$ cat config.mk
export PLATFORM = ihp-sg13g2
export DESIGN_NAME = rr_arbiter
export DESIGN_NICKNAME = d
export VERILOG_FILES = /design/src/rtl/rr_arb_pkg.sv /design/src/rtl/rr_pick.sv /design/src/rtl/rr_arbiter.sv
export SDC_FILE = /design/constraint.sdc
export NUM_CORES = 1
export LEC_CHECK = 0
export BUFFER_PORTS_ARGS = -buffer_cell sg13g2_buf_2
export CAP_MARGIN = 15
export CORE_AREA = 35 35 118 121
export CTS_CLUSTER_DIAMETER = 150
export DETAILED_ROUTE_END_ITERATION = 8
export DIE_AREA = 0 0 153 156
export HOLD_SLACK_MARGIN = 0.06
export PLACE_DENSITY = 0.84
export SYNTH_ARGS = -nofsm -noshare
export SYNTH_HDL_FRONTEND = slang
export SYNTH_HIERARCHICAL = 1
export SYNTH_SLANG_ARGS = --single-unit
$ cat constraint.sdc
create_clock -name clk -period 4.2 [get_ports clk]
set_clock_uncertainty 0.2 [all_clocks]
set_input_delay 0.84 -clock clk [delete_from_list [all_inputs] [get_ports clk]]
set_output_delay 0.84 -clock clk [all_outputs]
set_load 0.01 [all_outputs]
$ cat src/rtl/rr_arb_pkg.sv
`default_nettype none
`timescale 1ns/1ps
// ------------------------------------------------------------------
// rr_arb_pkg : shared defaults and FSM encoding for the rr_arbiter
// Revision   : 1.0
// ------------------------------------------------------------------
package rr_arb_pkg;

  localparam int N_DEF        = 10;
  localparam int IDW_DEF      = 4;
  localparam int MAX_HOLD_DEF = 8;

  typedef enum logic [1:0] {
    ST_IDLE  = 2'd0,
    ST_GRANT = 2'd1,
    ST_GAP   = 2'd2
  } state_t;

endpackage
`default_nettype wire

$ cat src/rtl/rr_pick.sv
`default_nettype none
`timescale 1ns/1ps
// ------------------------------------------------------------------
// rr_pick : lowest-index search over req at/above ptr, else over all req
// Revision : 1.0
// ------------------------------------------------------------------
module rr_pick
  import rr_arb_pkg::*;
#(
  parameter int N   = N_DEF,
  parameter int IDW = IDW_DEF
) (
  input  logic [N-1:0]   req,
  input  logic [IDW-1:0] ptr,
  output logic           found,
  output logic [IDW-1:0] idx
);

  logic [IDW-1:0] w_idx;

  // Descending scans: the last hit written is the lowest index. The masked
  // scan runs second so any hit at/above ptr overrides the unmasked one.
  always_comb begin
    w_idx = '0;
    for (int i = N - 1; i >= 0; i--) begin
      if (req[i]) w_idx = IDW'(i);
    end
    for (int i = N - 1; i >= 0; i--) begin
      if (req[i] && (i >= int'(ptr))) w_idx = IDW'(i);
    end
  end

  assign found = |req;
  assign idx   = w_idx;

endmodule
`default_nettype wire

$ cat src/rtl/rr_arbiter.sv
`default_nettype none
`timescale 1ns/1ps
// ------------------------------------------------------------------
// rr_arbiter : N-way round-robin arbiter, bounded hold, one-cycle gap
// Revision   : 1.0
// ------------------------------------------------------------------
module rr_arbiter
  import rr_arb_pkg::*;
#(
  parameter int N        = N_DEF,
  parameter int IDW      = IDW_DEF,
  parameter int MAX_HOLD = MAX_HOLD_DEF
) (
  input  logic           clk,
  input  logic           rst_n,
  input  logic [N-1:0]   req,
  output logic [N-1:0]   gnt,
  output logic [IDW-1:0] gnt_id,
  output logic           gnt_valid,
  output logic           busy_any
);

  localparam logic [7:0]     c_HCNT_LAST = 8'(MAX_HOLD - 1);
  localparam logic [IDW-1:0] c_LAST_ID   = IDW'(N - 1);
  localparam logic [N-1:0]   c_ONE       = N'(1);

  state_t         r_state;
  logic [N-1:0]   r_gnt;
  logic [IDW-1:0] r_gnt_id;
  logic [IDW-1:0] r_ptr;
  logic [7:0]     r_hcnt;
  logic           r_gnt_valid;
  logic           r_busy_any;

  logic           w_found;
  logic [IDW-1:0] w_idx;
  logic           w_hold_req;
  logic           w_others;
  logic           w_at_limit;
  logic           w_release;

  rr_pick #(
    .N   (N),
    .IDW (IDW)
  ) u_pick (
    .req   (req),
    .ptr   (r_ptr),
    .found (w_found),
    .idx   (w_idx)
  );

  // Timeout only forces a release when someone else is actually waiting.
  assign w_hold_req = |(req & r_gnt);
  assign w_others   = |(req & ~r_gnt);
  assign w_at_limit = (r_hcnt == c_HCNT_LAST);
  assign w_release  = !w_hold_req || (w_at_limit && w_others);

  always_ff @(posedge clk or negedge rst_n) begin
    if (!rst_n) begin
      r_state     <= ST_IDLE;
      r_gnt       <= '0;
      r_gnt_id    <= '0;
      r_gnt_valid <= 1'b0;
      r_ptr       <= '0;
      r_hcnt      <= '0;
      r_busy_any  <= 1'b0;
    end else begin
      r_busy_any <= |req;
      case (r_state)
        ST_GRANT: begin
          if (w_release) begin
            r_gnt       <= '0;
            r_gnt_id    <= '0;
            r_gnt_valid <= 1'b0;
            r_ptr       <= (r_gnt_id == c_LAST_ID) ? '0 : r_gnt_id + IDW'(1);
            r_state     <= ST_GAP;
          end else if (!w_at_limit) begin
            r_hcnt <= r_hcnt + 8'd1;
          end
        end
        default: begin
          if (w_found) begin
            r_gnt       <= c_ONE << w_idx;
            r_gnt_id    <= w_idx;
            r_gnt_valid <= 1'b1;
            r_hcnt      <= '0;
            r_state     <= ST_GRANT;
          end else begin
            r_state <= ST_IDLE;
          end
        end
      endcase
    end
  end

  assign gnt       = r_gnt;
  assign gnt_id    = r_gnt_id;
  assign gnt_valid = r_gnt_valid;
  assign busy_any  = r_busy_any;

endmodule
`default_nettype wire
**Yosys cells after proc, flatten, opt, wreduce, memory -nomap -nowiden**

Index checks and enable logic that the tools add are counted.
W data, S select, Z words.

- Flip-flop bits (word level): 30
- Input port bits: 12
- Output and inout bits: 16
- Word-level logic and storage cells: 86

- $add $sub $neg: 2
- Magnitude comparators: 10
- Equal/unequal tests: 6
- Shift operators: 1
- Mux-type cells: 37
- Bitwise operators: 3
- Reductions and logical operators: 20

Operator list:

| cell | count |
|---|---|
| $mux W4 | 24 |
| $mux W8 | 4 |
| $mux W10 | 3 |
| $reduce_or A10 Y1 | 3 |
| $and A10 B10 Y10 | 2 |
| $ge A3 B4 Y1 const A | 4 |
| $logic_and A1 B1 Y1 | 11 |
| $not A10 Y10 | 1 |
| $shl A1 B4 Y10 const A | 1 |
| $add A8 B1 Y8 const B | 1 |
| $eq A8 B3 Y1 const B | 1 |
| $ge A1 B4 Y1 const A | 2 |
| $ge A2 B4 Y1 const A | 2 |
| $ge A4 B4 Y1 const A | 2 |
| $ne A2 B2 Y1 const B | 3 |
| $add A4 B1 Y4 const B | 1 |
| $eq A4 B4 Y1 const B | 1 |
| $mux W1 | 4 |
| $mux W2 | 2 |
| $reduce_and A2 Y1 | 2 |
| $reduce_and A3 Y1 | 1 |
| $eq A2 B1 Y1 const B | 1 |
| $reduce_bool A2 Y1 | 1 |
| $logic_not A1 Y1 | 1 |
| $logic_or A1 B1 Y1 | 1 |

**Depth between registers and ports, before layout**

Gate-level depths: netlist of run 1.

- Word-level depth: 23
- Gate-level depth with buffers: 11
- Mapped depth without buffers: 10

**Hierarchy**

The synthesis of run 1 kept the hierarchy.

By module, submodules not included:

| module | times used | cells each | area an instance (sq um) | sequential area each (sq um) |
|---|---|---|---|---|
| rr_arbiter | 1 | 200 | 3101.7 | 1469.7 |
| rr_pick | 1 | 75 | 676.7 | 0.0 |

**Worst setup path before layout of run 1**

Ideal clock, no wire load.

- Path kind: input-to-reg
- Start point: input port req[9]
- End point: register r_gnt[9], in the netlist gnt[9]
- Setup time: 126 ps
- Arrival: 1804 ps
- Data required time: 3874 ps
- Slack: 2070 ps
- Stages: 9
- Path buffers: 0
- Path through: nor2b_1 -> o21ai_1 -> a221oi_1 -> o21ai_1 -> a21oi_1 -> nor4_1 -> and2_1 -> a22oi_1 -> o21ai_1

- Elaborated cells between the ends (all ways): 35
- Classes of those cells: 1 x eq/ne; 1 x shift; 22 x mux; 2 x bitwise; 9 x reduce/logical

RTL lines:

| item | line | source |
|---|---|---|
| from (decl) | rr_arbiter.sv:16 | `input logic [N-1:0] req,` |
| $logic_and A1 B1 Y1 | rr_pick.sv:29 | `if (req[i] && (i >= int'(ptr))) w_idx = IDW'(i);` |
| $mux W4 (10 in series) | rr_pick.sv:29 |  |
| named net w_idx[1] | rr_arbiter.sv:36 | `logic [IDW-1:0] w_idx;` |
| $shl A1 B4 Y10 | rr_arbiter.sv:83 | `r_gnt <= c_ONE << w_idx;` |
| $mux W10 | rr_arbiter.sv:82 | `if (w_found) begin` |
| $mux W10 | rr_arbiter.sv:69 | `case (r_state)` |
| to (signal assigned) | rr_arbiter.sv:83 |  |
| to (decl) | rr_arbiter.sv:28 | `logic [N-1:0] r_gnt;` |

The timed path passes the listed nets, and every way through them passes these cells. The select of a mux whose other input is x is not followed.
A chain may end at the register's enable or synchronous reset.

**Final worst setup path of run 1**

- Start point: input port req[5]
- End point: register r_gnt[4], in the netlist gnt[4]

- Elaborated cells between the ends (all ways): 31
- Classes of those cells: 1 x eq/ne; 1 x shift; 18 x mux; 2 x bitwise; 9 x reduce/logical

RTL lines:

| item | line | source |
|---|---|---|
| $reduce_or A10 Y1 | rr_pick.sv:33 | `assign found = \|req;` |
| named net w_found | rr_arbiter.sv:35 | `logic w_found;` |
| $reduce_bool A2 Y1 (no source line) | -- |  |
| $reduce_and A2 Y1 (no source line) | -- |  |

The timed path passes the listed nets, and every way through them passes these cells. The select of a mux whose other input is x is not followed.

==> flow_summary.ini, run 1 <==
[layout]
area_growth_pct = 10.03
final_cell_mix = o21ai_1, inv_1, dfrbpq_1, nor2_1, buf_2
fin_nets = 335
final_common_cell = o21ai_1
drive_above_1_share = 0.1269
diodes = 0

[hold_path]
hp-class = reg -> reg

[clock_tree]
cts.sinks = 30
clockRootBuffer = buf_4
cts_tree = built
insertion_delay_ns = 0.22
holdBufCountCts = 0
clkTransAtPathRegs_ns = 0.04
cts_max_level = 3
numCtsBuffers = 9
clock_path_buffers = 2
cts_setup_buffers = 0
cts-resized-gates = 0

[logic_synthesis]
synth_area_leader_cell = dfrbpq_1
synth_ff_type = dfrbpq_1
yosys-top-cells-area = dfrbpq_1, o21ai_1, a22oi_1, nor2_1, a21oi_1
synth_top_area_frac = 0.3890
avgSynthCellArea_sq_um = 13.74
syn_area_sq_um = 3779
synth_seq_cells = 30
synthCells = 275
yosys_warnings = 4
synthDistinctLibCells = 33
ys_seq_area_frac = 0.3890
syn-num-nets = 287

[pwr]
power.combinational.fraction = 0.421
p_int_mw = 0.7634
p_sw_mw = 0.4427
powerDensity_nw_per_um2 = 290.1
peakVddDrop_uv = 2283
p_clk_frac = 0.121
p_leak_nw = 186.0
pwr-share-seq = 0.458
netSwitchingFraction = 0.3670

[routing]
route.metal3.wl_mm = 3.722
antenna_left = 0
firstDrtPassIters = 4
drc = 0
detail_route.wl_per_cell_microns = 25.37
via_count = 2206
dr_wl_metal4_microns = 527
vias_per_cell = 6.830
metal2_length_mm = 3.933
routed_wl_mm = 8.196
first_iter_violations = 204

[floorplan]
start_util = 0.5505
core_sq_um = 6866
fp.dieH_microns = 156
dieArea_sq_um = 23870
rows = 22
dieWidth_microns = 153
num_tap_cells = 0
io_pins = 28

[placed_design]
pre_cts_slack_ns = 1.616
gp_congestion = 0.5012
io_buffer_count = 27
hpwl_mm = 6.526

[status]
run_status = finished clean

[setup_path]
crit_fanout = 6
start_kind = primary input
worst-r2r-setup-slack_ns = 2.19
cp.required_ns = 4.09
crit_arrival_ns = 2.31
worstSetupPathType = in -> reg
critPathCaptureType = flip-flop

[timing]
fin_crit_sh = 0.5770
finalWorstSetupSlack_ns = 1.776
period_needed_ns = 2.424
slew_headroom = 0.8031
worst_slew_pin_slew_ns = 0.4936
hold_violations = 0
setup_viol = 0
drv_fanout = 0
maxSlewViolCount = 0
rsz0062_at_grt = false
setup-tns-final_ns = 0
fmax_mhz = 412.6

[global_route]
antenna_found_initial = 0
grt_pass1_wl_mm = 13.08
grt_pass1_vias = 2101
grt_max_degree = 9
grt_use_total = 0.04668
grt-ovfl-total = 0

[job]
cap_violations = 0
==> through the flow <==
| stage | hold slack (ns) | utilization | power (mW) | instance area [sq um] | instances |
|---|---|---|---|---|---|
| finish | 0.1113 | 0.6057 | 1.206 | 4159 | 323 |
| global route | 0.1366 | 0.6057 | 1.283 | 4159 | 323 |
| CTS | 0.1135 | 0.6057 | 1.206 | 4159 | 323 |
| detailed placement | 0.1027 | 0.5851 | 1.057 | 4017 | 312 |
| global placement | 0.1041 | 0.5851 | 1.050 | 4017 | 312 |
| floorplan | 0.07350 | - | 0.9435 | 3779 | 275 |
==> routing by layer <==
metal,share of wire,track usage,up-vias
Metal5,0.0015,0,-
Metal4,0.064,0,3
Metal3,0.45,0.07336,105
Metal2,0.48,0.1183,991
Metal1,-,-,1107
==> cell usage after synthesis, types with 2 or more instances <==
| cell type | count |
|---|---|
| inv_1 | 28 |
| or4_1 | 2 |
| nor2b_1 | 15 |
| nor3_1 | 10 |
| and3_1 | 4 |
| nand2b_1 | 6 |
| mux2_1 | 2 |
| nand4_1 | 7 |
| nand3_1 | 6 |
| a221oi_1 | 7 |
| o21ai_1 | 36 |
| buf_1 | 3 |
| nand2_1 | 15 |
| dfrbpq_1 | 30 |
| nor2_1 | 27 |
| and2_1 | 9 |
| nor4_1 | 6 |
| or2_1 | 5 |
| a22oi_1 | 26 |
| buf_8 | 2 |
| a21oi_1 | 17 |
==> critical path, stage by stage <==
cell	delay, ns
buf_2	0.08
buf_1	0.12
or4_1	0.23
nor2b_1	0.10
nand2b_1	0.19
nor2_2	0.14
buf_1	0.16
buf_1	0.15
buf_1	0.14
a22oi_1	0.09
o21ai_1	0.05
==> cell type report <==
cell class	instances	area [sq um]
inverters	28	152.4
multi-input cells	209	2019
clock inverters	2	10.89
fillers	386	2707
flip-flops and latches	30	1470
clock buffers	9	130.6
repair buffers	45	375.6
==> path summary, 6_finish.rpt <==
check | from | to | cells past startpoint
worst max-delay path | req[5] | gnt[4]$_DFFE_PN0P_ | 11
worst min-delay path | gnt_valid$_DFFE_PN0P_ | gnt_valid$_DFFE_PN0P_ | 2
worst max register to register | r_ptr[2]$_DFFE_PN0P_ | gnt[9]$_DFFE_PN0P_ | 10
worst min register to register | gnt_valid$_DFFE_PN0P_ | gnt_valid$_DFFE_PN0P_ | 2
max in group asynchronous | rst_n | gnt_id[2]$_DFFE_PN0P_ | 3
min in group asynchronous | rst_n | gnt[4]$_DFFE_PN0P_ | 1
==> power by group through the flow <==
stage                     clock, mW  combinational, mW  sequential (mW)
after floorplan                   0              0.385            0.559
after global placement            0              0.493            0.557
after detailed placement          0              0.500            0.557
after CTS                     0.150              0.504            0.553
after global routing          0.162              0.561            0.560
final                         0.146              0.508            0.552
==> cells by family (layout without fill, tap and decap cells) <==
| family | count (synthesis) | in the layout | synth area share |
|---|---|---|---|
| buffers and inverters | 36 | 84 | 0.07683 |
| XOR/XNOR | 1 | 1 | 0.003842 |
| multiplexers | 2 | 2 | 0.009604 |
| flip-flops | 30 | 30 | 0.3890 |
| AO/OA/AOI/OAI | 88 | 88 | 0.2360 |
| AND/OR/NAND/NOR | 118 | 118 | 0.2848 |
==> sequential cells by signal (all words and copies together), names as in the netlist <==
| register | cells |
|---|---|
| busy_any | 1 |
| gnt | 10 |
| gnt_id | 4 |
| gnt_valid | 1 |
| r_hcnt | 8 |
| r_ptr | 4 |
| r_state | 2 |
(Power assumes the default switching activity.)
==> run 2: changes to the inputs <==
- CORE_AREA: 35 35 118 121 -> 35 35 121 124
- DIE_AREA: 0 0 153 156 -> 0 0 156 159
- PLACE_DENSITY: 0.84 -> 0.82
- clock period: 4.2 -> 2 ns (I/O delays scaled with it)
==> run 2 against run 1 <==
  * First-iteration DRC count is 9.8% higher
  * Die area is 3.9% higher
  * Sequential share of layout area is 0.61 points lower
  * Register-to-register slack worse by 2.0 ns
  * Flip-flop and latch count stayed put
  * Hold slack better by 0.0033 ns
  * Total power is 120% higher
  * Combinational power is 120% higher
  * Via count is 5.8% higher
  * Global-route usage hardly changed
  * Largest cell class unchanged
==> flow_summary.ini, run 2 (synthesis gave the netlist of run 1 again) <==
[routing]
vias_per_cell = 7.006
dr_wl_metal4_microns = 475
via_count = 2333
route.metal3.wl_mm = 3.907
first_iter_violations = 224
drc = 0
firstDrtPassIters = 5
routed_wl_mm = 8.742
antenna_left = 0
metal2_length_mm = 4.356
detail_route.wl_per_cell_microns = 26.25

[global_route]
grt_pass1_vias = 2194
grt_pass1_wl_mm = 13.88
grt_use_total = 0.04718
grt_max_degree = 9
antenna_found_initial = 0
grt-ovfl-total = 0

[setup_path]
critPathMostFrequentCell = o21ai_1
worstSetupPathType = reg -> reg
worstPathBufferInverterCount = 1
crit_fanout = 6
critPathCaptureType = flip-flop
start_kind = flip-flop
slowest_stage = dfrbpq_1
critPathMaxStageDelay_ns = 0.23
crit_family = compound AO/OA/AOI/OAI gates
crit_arrival_ns = 1.69
cp.required_ns = 1.88
critical_path.cell_chain = buf_1, nor2b_1, o21ai_1, a221oi_1, o21ai_1, a21oi_1, nor4_1, and2_1, a22oi_1, o21ai_1

[clock_tree]
cts.sinks = 30
numCtsBuffers = 9
clkTransAtPathRegs_ns = 0.04
cts-resized-gates = 0
clock_path_buffers = 2
cts_max_level = 3
cts_tree = built
clockRootBuffer = buf_4
insertion_delay_ns = 0.22
cts_setup_buffers = 0
holdBufCountCts = 0

[layout]
fin_nets = 345
finalInstanceArea_sq_um = 4231
drive_above_1_share = 0.1231
multi_input_area_sq_um = 2019
final_cell_mix = o21ai_1, inv_1, dfrbpq_1, buf_1
final_common_cell = o21ai_1
largest_reg_flops = 10
seq_area_sq_um = 1470
area_growth_pct = 11.95
diodes = 0
fill_cells = 408

[timing]
fmax_mhz = 552.0
drv_fanout = 0
slew_headroom = 0.8541
timing.hold.ws_ns = 0.1146
finalWorstSetupSlack_ns = 0.1883
period_needed_ns = 1.812
fin_crit_sh = 0.9058
hold_violations = 0
setup_viol = 0
maxSlewViolCount = 0
worst_slew_pin_slew_ns = 0.3658
setup-tns-final_ns = 0
rsz0062_at_grt = false

[pwr]
powerDensity_nw_per_um2 = 615.5
p_clk_frac = 0.119
peakVddDrop_uv = 7897
p_sw_mw = 0.9703
power.combinational.fraction = 0.430
pwr-share-seq = 0.450
p_int_mw = 1.634
netSwitchingFraction = 0.3726
p_leak_nw = 197.8

[floorplan]
dieWidth_microns = 156
fp.dieH_microns = 159
dieArea_sq_um = 24800
core_sq_um = 7145
rows = 22
num_tap_cells = 0
start_util = 0.5289
io_pins = 28

[placed_design]
pre_cts_slack_ns = 0.1060
postPlaceCellArea_sq_um = 4090
io_buffer_count = 27
hpwl_mm = 7.020
gp_congestion = 0.5061

[status]
run_status = finished clean

[job]
cap_violations = 0

[hold_path]
hp-class = reg -> reg
[run 2: cell types whose count changed in the layout (fill, tap and decap cells not counted), sizes merged]
| cell | before | now |
|---|---|---|
| buf | 54 | 64 |
[run 2: final cells by class]
type | instances | share of cell area
Clock buffer | 9 | 0.03087
Clock inverter | 2 | 0.002573
Inverter | 28 | 0.03602
Multi-Input combinational cell | 209 | 0.4773
Sequential cell | 30 | 0.3473
Timing Repair Buffer | 55 | 0.1059
[run 2: worst paths after layout]
kind	slack [ns]	endpoint	start	depth (start not counted)
worst max-delay path	0.19	gnt[9]$_DFFE_PN0P_	r_ptr[0]$_DFFE_PN0P_	10
worst min-delay path	0.11	r_hcnt[2]$_DFFE_PN0P_	r_hcnt[2]$_DFFE_PN0P_	2
worst max register to register	0.19	gnt[9]$_DFFE_PN0P_	r_ptr[0]$_DFFE_PN0P_	10
worst min register to register	0.11	r_hcnt[2]$_DFFE_PN0P_	r_hcnt[2]$_DFFE_PN0P_	2
max in group asynchronous	0.95	r_hcnt[7]$_DFFE_PN0P_	rst_n	3
min in group asynchronous	0.21	r_hcnt[1]$_DFFE_PN0P_	rst_n	1
[run 2: stage by stage]
stage / util / cells / total power [mW]
4_1_cts: 0.5922 / 333 / 2.592
3_3_place_gp: 0.5724 / 322 / 2.258
6_report: 0.5922 / 333 / 2.604
3_5_place_dp: 0.5724 / 322 / 2.282
2_1_floorplan: - / 275 / 1.981
5_1_grt: 0.5922 / 333 / 2.764
[run 2: metal layers]
| layer | part of all wire | track usage | vias up |
|---|---|---|---|
| Metal1 | - | - | 1131 |
| Metal2 | 0.50 | 0.1144 | 1097 |
| Metal3 | 0.45 | 0.07758 | 103 |
| Metal4 | 0.054 | 0 | 2 |
| Metal5 | 0.00023 | 0 | - |
[run 2: worst min-delay path: cells and delay by family, from the launching register on]
kind            cells  cell delay [ns]
compound gates      1             0.05
flops               1             0.19
simple gates        1             0.04
[run 2: power by group through the flow]
stage / clock network (mW) / registers [mW] / logic [mW]
2_1_floorplan: 0 / 1.17 / 0.808
3_3_place_gp: 0 / 1.18 / 1.08
3_5_place_dp: 0 / 1.18 / 1.11
4_1_cts: 0.316 / 1.17 / 1.11
5_1_grt: 0.338 / 1.19 / 1.24
6_report: 0.311 / 1.17 / 1.12
==> run 3: changes to the inputs <==
--- a/config.mk
+++ b/config.mk
@@ -13,4 +13,5 @@
 export DIE_AREA = 0 0 156 159
 export HOLD_SLACK_MARGIN = 0.06
+export MAX_ROUTING_LAYER = Metal4
 export PLACE_DENSITY = 0.82
 export SYNTH_ARGS = -nofsm -noshare
==> constraint.sdc (replaced) <==
create_clock -name clk -period 2 [get_ports clk]
set_clock_uncertainty 0.2 [all_clocks]
set_input_delay 0.4 -clock clk [delete_from_list [all_inputs] [get_ports clk]]
set_output_delay 0.4 -clock clk [all_outputs]
set_load 0.005 [all_outputs]
==> run 3 against run 2 <==
  * Utilization unchanged
  * Cell count unchanged
  * Clock-buffer cell count unchanged
  * Sequential share of layout area unchanged
  * Register-to-register slack barely moved
  * Combinational power barely moved
  * Via count decreased by 0.47%
  * Flip-flop and latch count is the same
  * Maximum frequency up 0.48%
  * First-iteration DRC count is 17% lower
  * Final area is the same
  * Critical path depth is the same
  * Critical path type unchanged
  * Largest cell class unchanged
==> flow_summary.ini, run 3 (synthesis gave the netlist of run 1 again) <==
[pwr]
p_leak_nw = 197.8
finalPower_mw = 2.581
powerDensity_nw_per_um2 = 609.9
peakVddDrop_uv = 7809

[timing]
slew_headroom = 0.8576
drv_fanout = 0
hold_violations = 0
fin_crit_sh = 0.9015
maxSlewViolCount = 0
rsz0062_at_grt = false
period_needed_ns = 1.803
worst_slew_pin_slew_ns = 0.3572
setup_viol = 0
setup-tns-final_ns = 0
fmax_mhz = 554.6

[clock_tree]
cts_max_level = 3
insertion_delay_ns = 0.22
cts.sinks = 30
clockRootBuffer = buf_4
clock_path_buffers = 2
cts-resized-gates = 0
cts_tree = built
clkTransAtPathRegs_ns = 0.04
holdBufCountCts = 0
cts_setup_buffers = 0
numCtsBuffers = 9

[setup_path]
worstSetupPathType = reg -> reg
critPathMaxStageDelay_ns = 0.23
critPathMostFrequentCell = o21ai_1
rr_worst_depth = 10
timing.rr.end = gnt[9]$_DFFE_PN0P_
cp.required_ns = 1.88
critPathCaptureType = flip-flop
slowest_stage = dfrbpq_1
start_kind = flip-flop
worst-r2r-setup-slack_ns = 0.20
crit_arrival_ns = 1.68
critical_path.cell_chain = buf_1, nor2b_1, o21ai_1, a221oi_1, o21ai_1, a21oi_1, nor4_1, and2_1, a22oi_1, o21ai_1
crit_fanout = 6
worstReg2RegStart = r_ptr[0]$_DFFE_PN0P_
startpoint = r_ptr[0]$_DFFE_PN0P_

[job]
cap_violations = 0

[routing]
vias_per_cell = 6.973
routed_wl_mm = 8.757
detail_route.wl_per_cell_microns = 26.30
drc = 0
antenna_left = 0
firstDrtPassIters = 4
first_iter_violations = 187
via_count = 2322

[hold_path]
hold_depth = 2
hp-class = reg -> reg
worstHoldEndpoint = r_hcnt[2]$_DFFE_PN0P_
hp-start = r_hcnt[2]$_DFFE_PN0P_

[global_route]
grtUsagemetal4 = 0
grt_use_metal3 = 0.07687
antenna_found_initial = 0
grt-ovfl-total = 0
grt_pass1_vias = 2220
grt_pass1_wl_mm = 13.88
grt_use_total = 0.06489
grt_max_degree = 9
metal2_usage = 0.1151
busiest_layer = Metal2

[layout]
diodes = 0
area_growth_pct = 11.95
final_common_cell = o21ai_1
fin_nets = 345
fill_cells = 408
finalInstanceArea_sq_um = 4231
largest_reg_flops = 10
final_cell_mix = o21ai_1, inv_1, dfrbpq_1, buf_1
drive_above_1_share = 0.1231

[placed_design]
hpwl_mm = 7.020
io_buffer_count = 27
postPlaceCellArea_sq_um = 4090
gp_congestion = 0.6248

[floorplan]
dieWidth_microns = 156
rows = 22
dieArea_sq_um = 24800
start_util = 0.5289
io_pins = 28
fp.dieH_microns = 159
num_tap_cells = 0
core_sq_um = 7145

[status]
run_status = finished clean
-- run 3: cell type report --
cell class / count / area, sq um / share of cell area
inverters: 28 / 152.4 / 0.03602
flip-flops and latches: 30 / 1470 / 0.3473
clock inverters: 2 / 10.89 / 0.002573
clock buffers: 9 / 130.6 / 0.03087
repair buffers: 55 / 448.2 / 0.1059
multi-input cells: 209 / 2019 / 0.4773
-- run 3: how the worst max path moves through the flow --
stage                     cells past startpoint                 end  slack [ns]
after floorplan                               9  gnt[9]$_DFFE_PN0P_        0.31
after global placement                       11  gnt[7]$_DFFE_PN0P_         0.1
after detailed placement                     10  gnt[9]$_DFFE_PN0P_        0.11
after CTS                                    10  gnt[9]$_DFFE_PN0P_        0.24
after global routing                         10  gnt[4]$_DFFE_PN0P_        0.05
final                                        10  gnt[9]$_DFFE_PN0P_        0.20
-- run 3: per-layer routing --
| layer | up-vias | wire length, microns |
|---|---|---|
| Metal1 | 1128 | - |
| Metal2 | 1080 | 4308 |
| Metal3 | 114 | 3922 |
| Metal4 | 0 | 525 |
| Metal5 | - | 0 |
-- run 3: metrics by stage --
step           instances  hold slack (ns)    util  worst slack, ns
5_1_grt              333           0.1272  0.5922          0.04629
6_report             333           0.1109  0.5922           0.1970
3_3_place_gp         322          0.09306  0.5724          0.09693
2_1_floorplan        275          0.07350       -           0.3100
3_5_place_dp         322          0.09949  0.5724           0.1060
4_1_cts              333           0.1108  0.5922           0.2357
-- run 3: worst max-delay path, delay by kind of cell, from the launching register on --
kind                   cells  cell delay [ns]
buffers and inverters      1             0.12
AND/OR/NAND/NOR            3             0.44
AO/OA/AOI/OAI              6             0.68
flip-flops                 1             0.23
-- run 3: report_power, final --
part	switching [mW]	internal, mW
sequential	0.114	1.06
clock	0.140	0.167
combinational	0.693	0.409
total	0.947	1.63
